## src/rtl/video_pkg.sv

```systemverilog
// Shared constants and state type for the planar pixel datapath.
package video_pkg;

  localparam int unsigned PLANES_DEFAULT = 4;
  localparam int unsigned GROUP_WIDTH    = 8;
  localparam int unsigned IDX_W          = $clog2(GROUP_WIDTH) + 1;

  typedef enum logic [0:0] {
    IDLE    = 1'b0,
    COLLECT = 1'b1
  } state_t;

endpackage

```

## src/rtl/plane_shift_in.sv

```systemverilog
// Single-plane serial-in shift register with direction select.
// dir=0 shifts left inserting at LSB (first bit ends at MSB);
// dir=1 shifts right inserting at MSB (first bit ends at LSB).
module plane_shift_in #(
  parameter int unsigned WIDTH = 8
) (
  input  logic             clock,
  input  logic             reset,
  input  logic             clear,
  input  logic             shift,
  input  logic             dir,
  input  logic             d,
  output logic [WIDTH-1:0] q
);

  logic [WIDTH-1:0] base;

  // Clear and shift may coincide: the new bit is inserted into an empty register.
  always_comb begin
    base = clear ? '0 : q;
  end

  // Shift register update.
  always_ff @(posedge clock) begin
    if (reset) begin
      q <= '0;
    end else if (shift) begin
      q <= dir ? {d, base[WIDTH-1:1]} : {base[WIDTH-2:0], d};
    end else if (clear) begin
      q <= '0;
    end
  end

endmodule

```

## src/rtl/planar_deserializer.sv

```systemverilog
// Collects one bit per plane per pixel and repacks WIDTH-pixel groups into
// per-plane bytes, delivered through a valid/ready handshake with a sticky
// overrun flag.
module planar_deserializer
  import video_pkg::*;
#(
  parameter int unsigned PLANES = PLANES_DEFAULT,
  parameter int unsigned WIDTH  = GROUP_WIDTH
) (
  input  logic                    clock,
  input  logic                    reset,
  input  logic                    ce,
  input  logic                    start,
  input  logic                    flip,
  input  logic [PLANES-1:0]       bit_in,
  output logic [PLANES*WIDTH-1:0] byte_out,
  output logic                    out_valid,
  input  logic                    out_ready,
  output logic                    busy,
  output logic                    overrun
);

  localparam int unsigned    IW   = $clog2(WIDTH) + 1;
  localparam logic [IW-1:0] LAST = IW'(WIDTH - 1);

  state_t                  state;
  logic [IW-1:0]           idx;
  logic                    flip_q;
  logic                    done_q;
  logic                    begin_s;
  logic                    step_s;
  logic                    complete;
  logic                    shift_en;
  logic                    dir;
  logic [PLANES*WIDTH-1:0] group;

  // Sample qualification: start always wins and restarts at index 0.
  always_comb begin
    begin_s  = ce & start;
    step_s   = ce & ~start & (state == COLLECT);
    complete = step_s & (idx == LAST);
    shift_en = begin_s | step_s;
    dir      = begin_s ? flip : flip_q;
  end

  for (genvar p = 0; p < PLANES; p++) begin : g_plane
    plane_shift_in #(.WIDTH(WIDTH)) u_shift (
      .clock (clock),
      .reset (reset),
      .clear (begin_s),
      .shift (shift_en),
      .dir   (dir),
      .d     (bit_in[p]),
      .q     (group[p*WIDTH +: WIDTH])
    );
  end

  // Collection FSM and index counter; done_q marks a fully shifted group.
  always_ff @(posedge clock) begin
    if (reset) begin
      state  <= IDLE;
      idx    <= '0;
      flip_q <= 1'b0;
      done_q <= 1'b0;
    end else begin
      done_q <= complete;
      if (begin_s) begin
        state  <= COLLECT;
        idx    <= IW'(1);
        flip_q <= flip;
      end else if (complete) begin
        state <= IDLE;
        idx   <= '0;
      end else if (step_s) begin
        idx <= idx + 1'b1;
      end
    end
  end

  // Output register, handshake and sticky overrun.
  always_ff @(posedge clock) begin
    if (reset) begin
      byte_out  <= '0;
      out_valid <= 1'b0;
      overrun   <= 1'b0;
    end else if (done_q) begin
      if (out_valid && !out_ready) begin
        overrun <= 1'b1;
      end else begin
        byte_out  <= group;
        out_valid <= 1'b1;
      end
    end else if (out_ready) begin
      out_valid <= 1'b0;
    end
  end

  always_comb begin
    busy = (state == COLLECT);
  end

endmodule

```

## config.mk

```make
export PLATFORM = asap7
export DESIGN_NAME = planar_deserializer
export DESIGN_NICKNAME = d
export VERILOG_FILES = /design/src/rtl/video_pkg.sv /design/src/rtl/plane_shift_in.sv /design/src/rtl/planar_deserializer.sv
export SDC_FILE = /design/constraint.sdc
export NUM_CORES = 1
export LEC_CHECK = 0
export ABC_AREA = 1
export BUFFER_PORTS_ARGS = -buffer_cell BUFx2_ASAP7_75t_R
export CAP_MARGIN = 0
export CORE_UTILIZATION = 45
export CORNER = BC
export CTS_BUF_LIST = BUFx8_ASAP7_75t_R BUFx16f_ASAP7_75t_R
export DETAILED_ROUTE_END_ITERATION = 6
export HOLD_SLACK_MARGIN = 5.0
export PLACE_DENSITY_LB_ADDON = 0.15
export SLEW_MARGIN = 25
export SYNTH_ARGS = -nofsm -noshare
export SYNTH_HDL_FRONTEND = slang
export SYNTH_SLANG_ARGS = --single-unit
```

## constraint.sdc

```tcl
# times in ps, capacitances in fF
create_clock -name clock -period 170 [get_ports clock]
set_input_delay 34 -clock clock [delete_from_list [all_inputs] [get_ports clock]]
set_output_delay 34 -clock clock [all_outputs]
set_load 1 [all_outputs]
```

==> results of run 1 <==
-- cells by family after synthesis --
| logic type | count (synthesis) | synth area share, % |
|---|---|---|
| AOI/OAI and AO/OA | 176 | 36.4 |
| buffers and inverters | 115 | 11.9 |
| DFF | 73 | 40.0 |
| and+or+nand+nor | 67 | 11.4 |
| xor gates and xnor gates | 1 | 0.302 |
-- cell usage in the layout (no fill, tap or decap), drive strengths merged --
master,count
AOI211,2
BUF,76
XNOR2,1
NOR2,13
AOI21,98
OAI21,14
AND2,9
AND3,3
AND4,1
NAND3,2
OR3,1
DFFHQN,73
INV,88
AO21,28
NAND2,38
OA21,34
-- sequential cells by signal, summed over array words and instances (netlist names) --
register,cells
byte_out,32
g_plane.u_shift.q,32
idx,4
busy,1
done_q,1
flip_q,1
out_valid,1
overrun,1
-- worst reg2reg max path, delay by kind of cell (launching register included) --
family | cells | stage delay (ps)
buffers and inverters | 1 | 19
AOI/OAI and AO/OA | 3 | 83
DFF | 1 | 45
-- report_power, final --
group	internal, mW	switching (mW)
Combinational	0.0559	0.108
Sequential	0.672	0.0125
Clock	0.295	0.220
Total	1.02	0.340
-- layer usage --
| layer | GRT usage (%) | up-vias | wire length, um |
|---|---|---|---|
| M1 | - | 1460 | - |
| M2 | 16.5 | 1855 | 381 |
| M3 | 12.8 | 127 | 416 |
| M4 | 1.88 | 41 | 51 |
| M5 | 3.32 | 0 | 35 |
| M6 | 0 | 0 | 0 |
| M7 | 0 | - | 0 |
-- final timing paths --
kind | slack (ps) | cells past startpoint | from | endpoint
max | 15 | 4 | done_q | byte_out[18]
min | 7 | 3 | bit_in[2] | g_plane[2].u_shift.q[7]
max reg2reg | 15 | 4 | done_q | byte_out[18]
min reg2reg | 38 | 1 | g_plane[2].u_shift.q[5] | g_plane[2].u_shift.q[5]
-- final cells by class --
type	instances	area, um^2
repair buffers	65	5.45
flip-flops and latches	73	21.3
inverters	85	3.79
fillers	630	53.3
well taps	78	2.27
multi-input cells	244	25.6
clock buffers	11	1.92
clock inverters	3	0.131
==> impl_summary.log, run 1 <==
INFO  metric run_status = finished clean
INFO  metric die_y = 12.9 um
INFO  metric place.detailed.instances = 545
INFO  metric pre_cts_slack = 16.4 ps
INFO  metric slowest_stage_cell_cp = DFFHQNx1
INFO  metric post-route-util = 53.2%
INFO  metric port-buffer-count = 44
INFO  metric synth_cells = 432
INFO  metric design.core.area = 114 um^2
INFO  metric power_per_cell_area = 22600 mW/mm^2
INFO  metric final.setup.tns = 0 ps
INFO  metric cts_max_path_buffers = 2
INFO  metric vias = 3483
INFO  metric final_critical_path_setup_slack = 15.4 ps
INFO  metric timing.critical_path.to_type = flop
INFO  metric wl = 885 um
INFO  metric drt_drc_violations_left = 0
INFO  metric cts_tree = done
INFO  metric clkSinkCount = 73
INFO  metric postLayoutCellArea = 60.4 um^2
INFO  metric detail_route.iter0.violations = 49
INFO  metric cellLeakagePower = 36.9 nW
INFO  metric gr-usage-all-layers = 6.99%
INFO  metric finalWorstPathRequiredPeriod = 155 ps
INFO  metric average_wire_per_standard_cell = 1.58 um
INFO  metric power.total = 1.36 mW
INFO  metric clkSlewWorstSetupHoldPaths = 11 ps
INFO  metric final_setup_violations = 0
INFO  metric pins_over_their_slew_limit = 0
INFO  metric cp_data_arrival_time = 187 ps
INFO  metric library_cell_with_the_highest_instance_count_after_synthesis = AOI21x1
INFO  metric overflow = 0
INFO  metric final_cells = 559
INFO  metric tightest_slew = 79.9 ps
INFO  metric synthesis.area_per_instance = 0.123 um^2
INFO  metric post_cts_resize_count = 0
INFO  metric timing_hold_violations_final = 0
INFO  metric hpwl = 661 um
INFO  metric min-delay-path-class = primary input to flop
INFO  metric yosysSeqAreaShare = 40.0%
INFO  metric netlist.area_leader.share = 40.0%
INFO  metric timing.fmax = 6470 MHz
INFO  metric floorplan.die_area = 166 um^2
INFO  metric area_delta_synth_final = 13.7%
INFO  metric grt_start_max_net_pins = 37
INFO  metric critical_path_peak_fanout = 36
INFO  metric antennaDiodeCount = 0
INFO  metric drtAntennaViolNets = 0
INFO  metric critPathTopFamily = compound AO/OA/AOI/OAI gates
INFO  metric setup.worst_path.start_class = flop
INFO  metric vias_in_the_first_global_route = 3242
INFO  metric cts_root_buf = BUFx8
INFO  metric crit_chain = AO21x2 -> BUFx6f -> AOI21x1 -> OA21x2
INFO  metric peakVddDrop = 7.85 mV
INFO  metric floorplan.die.width = 12.9 um
INFO  metric netlist_area = 53.2 um^2
INFO  metric netlist-cell-type-count = 22
INFO  metric insertion_delay = 40 ps
INFO  metric post_cts_hold_buffer_count = 0
INFO  metric yosysWarningCount = 1
INFO  metric worstSetupPathType = flop to flop
INFO  metric gp_routability_congestion = 0.533
INFO  metric postCtsSetupBuffers = 0
INFO  metric numCtsBuffers = 9
INFO  metric cap_violations = 0
INFO  metric slew-limit-headroom = 75.0%
INFO  metric synth_commonest_cells = AOI21x1 (98), INVx1 (80), DFFHQNx1 (73)
INFO  metric hold_slack = 7.49 ps
INFO  metric io_pins = 45
INFO  metric post-synth-top-area-cell = DFFHQNx1
INFO  metric drive_above_1_share = 26.4%
INFO  metric final.setup_skew = 2.33 ps
INFO  metric layout_worst_path_cycle_share = 90.9%
INFO  metric placed_cell_area = 58.4 um^2
INFO  metric ctsHtreeMaxLevel = 3
INFO  metric timing.critical_path.slowest_cell_delay = 45 ps
INFO  metric post_drt_via_cell_ratio = 6.23
INFO  metric starting_density_of_the_core = 46.8%
INFO  metric ys_ff_latch = 73
INFO  metric core.rowCount = 39
INFO  metric synth_ff_type = DFFHQNx1
INFO  metric layout.nets = 488
INFO  metric timing.critical_path.required = 202 ps
INFO  metric unrepaired_setup_endpoints_after_global_routing = no
INFO  metric cp.buffers_inverters = 1
INFO  metric drt-pass1-iter-count = 2
INFO  metric async_flop_share = 0%
INFO  metric netlist_top_cells_area = DFFHQNx1 (40%), AOI21x1 (21%), INVx1 (6.6%)
INFO  metric grt_first_pass_wirelength = 1480 um
INFO  metric synth_fp_nets = 442
No activity file was read; power rests on OpenSTA's default activity.
==> inputs of run 2 (changes only) <==
--- a/config.mk
+++ b/config.mk
@@ -5,7 +5,6 @@
 export SDC_FILE = /design/constraint.sdc
 export NUM_CORES = 1
 export LEC_CHECK = 0
-export ABC_AREA = 1
 export BUFFER_PORTS_ARGS = -buffer_cell BUFx2_ASAP7_75t_R
 export CAP_MARGIN = 0
 export CORE_UTILIZATION = 45
==> impl_summary.log, run 2 <==
INFO  metric layout.nets = 422
INFO  metric cts_max_path_buffers = 2
INFO  metric comb_power_share = 8.7%
INFO  metric switching_share = 23.8%
INFO  metric netlist_area = 47.3 um^2
INFO  metric min_to = g_plane[3].u_shift.q[0]
INFO  metric post_cts_resize_count = 0
INFO  metric hpwl = 631 um
INFO  metric vias_in_the_first_global_route = 2913
INFO  metric fillerInstances = 593
INFO  metric design.core.area = 102 um^2
INFO  metric rr_startpoint = flip_q
INFO  metric regToRegEndpoint = g_plane[2].u_shift.q[0]
INFO  metric internal_power = 0.997 mW
INFO  metric run_status = finished clean
INFO  metric detail_route.iter0.violations = 105
INFO  metric ys_ff_latch = 73
INFO  metric vias = 3317
INFO  metric cellLeakagePower = 35.4 nW
INFO  metric netlist.area_leader.share = 45.0%
INFO  metric placed_cell_area = 52.0 um^2
INFO  metric seqPwrFrac = 52.2%
INFO  metric m3WireLength = 397 um
INFO  metric critical_path_peak_fanout = 38
INFO  metric drt_drc_violations_left = 0
INFO  metric floorplan.die_area = 150 um^2
INFO  metric hold-path-cell-count = 2
INFO  metric register_area = 21.3 um^2
INFO  metric timing.fmax = 6350 MHz
INFO  metric cap_violations = 0
INFO  metric layout_worst_path_cycle_share = 92.6%
INFO  metric synth_ff_type = DFFHQNx1
INFO  metric postCtsSetupBuffers = 0
INFO  metric power.total = 1.31 mW
INFO  metric post_cts_hold_buffer_count = 0
INFO  metric grt_start_max_net_pins = 39
INFO  metric cts_tree = done
INFO  metric yosysWarningCount = 1
INFO  metric drt-pass1-iter-count = 3
INFO  metric power.switching = 0.312 mW
INFO  metric synth_cells = 369
INFO  metric netlist-cell-type-count = 27
INFO  metric post_drt_via_cell_ratio = 6.76
INFO  metric finalWorstPathRequiredPeriod = 157 ps
INFO  metric sum_of_routed_wire_segments_on_m2 = 407 um
INFO  metric worst-r2r-cell-count = 4
INFO  metric final.setup.tns = 0 ps
INFO  metric ctsHtreeMaxLevel = 3
INFO  metric worstSetupPathType = flop to flop
INFO  metric die_y = 12.3 um
INFO  metric unrepaired_setup_endpoints_after_global_routing = no
INFO  metric port-buffer-count = 44
INFO  metric average_wire_per_standard_cell = 1.85 um
INFO  metric top_regs = byte_out (32), g_plane.u_shift.q (32), idx (4)
INFO  metric grt_first_pass_wirelength = 1430 um
INFO  metric drtAntennaViolNets = 0
INFO  metric slew-limit-headroom = 82.6%
INFO  metric multiInputGateArea = 20.4 um^2
INFO  metric min-delay-path-class = primary input to flop
INFO  metric timing.critical_path.required = 199 ps
INFO  metric cp_data_arrival_time = 186 ps
INFO  metric floorplan.die.width = 12.3 um
INFO  metric overflow = 0
INFO  metric final_setup_violations = 0
INFO  metric holdCritStartpoint = reset
INFO  metric area_delta_synth_final = 14.3%
INFO  metric insertion_delay = 41 ps
INFO  metric power_per_cell_area = 24200 mW/mm^2
INFO  metric wl_m4 = 79 um
INFO  metric gr-usage-all-layers = 7.58%
INFO  metric leading_cell_type_in_the_layout_fill_and_taps_excluded = INVx1
INFO  metric library_cell_with_the_highest_instance_count_after_synthesis = INVx1
INFO  metric tightest_slew = 55.6 ps
INFO  metric numCtsBuffers = 9
INFO  metric gp_routability_congestion = 0.530
INFO  metric io_pins = 45
INFO  metric setup.worst_path.start_class = flop
INFO  metric post-synth-top-area-cell = DFFHQNx1
INFO  metric wl = 910 um
INFO  metric peakVddDrop = 7.35 mV
INFO  metric antennaDiodeCount = 0
INFO  metric layout_common_cells = INVx1 (77), DFFHQNx1 (73), OA211x2 (44), BUFx2 (44), OR3x1 (23)
INFO  metric timing.critical_path.to_type = flop
INFO  metric share_clk_of_total_power = 39.1%
INFO  metric async_flop_share = 0%
INFO  metric timing.reg2reg.setup_slack = 13 ps
INFO  metric synthesis.area_per_instance = 0.128 um^2
INFO  metric synth_commonest_cells = INVx1 (74), DFFHQNx1 (73), OA211x2 (44)
INFO  metric final.setup_skew = 3.17 ps
INFO  metric clkSlewWorstSetupHoldPaths = 14 ps
INFO  metric netlist_top_cells_area = DFFHQNx1 (45%), OA211x2 (11%), INVx1 (6.8%)
INFO  metric timing_hold_violations_final = 0
INFO  metric pins_over_their_slew_limit = 0
INFO  metric yosysSeqAreaShare = 45.0%
INFO  metric core.rowCount = 37
INFO  metric cts_root_buf = BUFx8
INFO  metric postLayoutCellArea = 54.1 um^2
INFO  metric starting_density_of_the_core = 46.4%
INFO  metric clkSinkCount = 73
INFO  metric synth_fp_nets = 379
INFO  metric drive_above_1_share = 36.9%
-- run 2: logic make-up after synthesis --
family	share of synthesized area (%)
DFF	45.0
xor gates and xnor gates	0.339
and+or+nand+nor	16.9
AOI/OAI and AO/OA	26.0
buffers and inverters	11.8
-- run 2: stage by stage --
stage / hold slack (ps) / std cells / utilization, % / setup slack [ps]
2_1_floorplan: 35.3 / 369 / - / 18.8
3_3_place_gp: 36.1 / 475 / 51.0 / 7.43
3_5_place_dp: 36.4 / 475 / 51.0 / 5.63
4_1_cts: 10.5 / 491 / 53.0 / 12.4
5_1_grt: 9.07 / 491 / 53.0 / 6.13
6_report: 9.67 / 491 / 53.0 / 12.5
-- run 2: layout make-up --
class	count	share of cell area (%)
Tap cell	74	3.99
Timing Repair Buffer	58	8.74
Multi-Input combinational cell	193	37.8
Clock buffer	10	3.24
Inverter	77	6.31
Sequential cell	73	39.4
Clock inverter	6	0.593
-- run 2: routing by layer --
metal / up-vias / share of wire, % / track usage (%)
M2: 1784 / 45 / 18.9
M1: 1334 / - / -
M5: 0 / 2.7 / 2.85
M4: 30 / 8.7 / 2.62
M6: 0 / 0 / 0
M7: - / 0 / 0
M3: 169 / 44 / 13.1
-- run 2: critical path: stages (launching register included) --
cell      delay, ps
DFFHQNx1         40
BUFx6f           28
OR3x4            38
OA211x2          27
AOI211x1         10
-- run 2: worst max-delay path by stage --
stage,from,endpoint,depth (start not counted)
4_1_cts,flip_q,g_plane[3].u_shift.q[0],4
3_5_place_dp,start,g_plane[2].u_shift.q[1],5
2_1_floorplan,out_valid,byte_out[16],5
6_report,flip_q,g_plane[2].u_shift.q[0],4
5_1_grt,flip_q,g_plane[2].u_shift.q[0],4
3_3_place_gp,start,g_plane[2].u_shift.q[3],5
-- run 2: power groups by stage --
stage	sequential [mW]	clock, mW	combinational [mW]
finish	0.683	0.512	0.114
global route	0.684	0.537	0.119
CTS	0.683	0.515	0.113
detailed placement	0.703	0	0.113
global placement	0.703	0	0.112
floorplan	0.700	0	0.0947
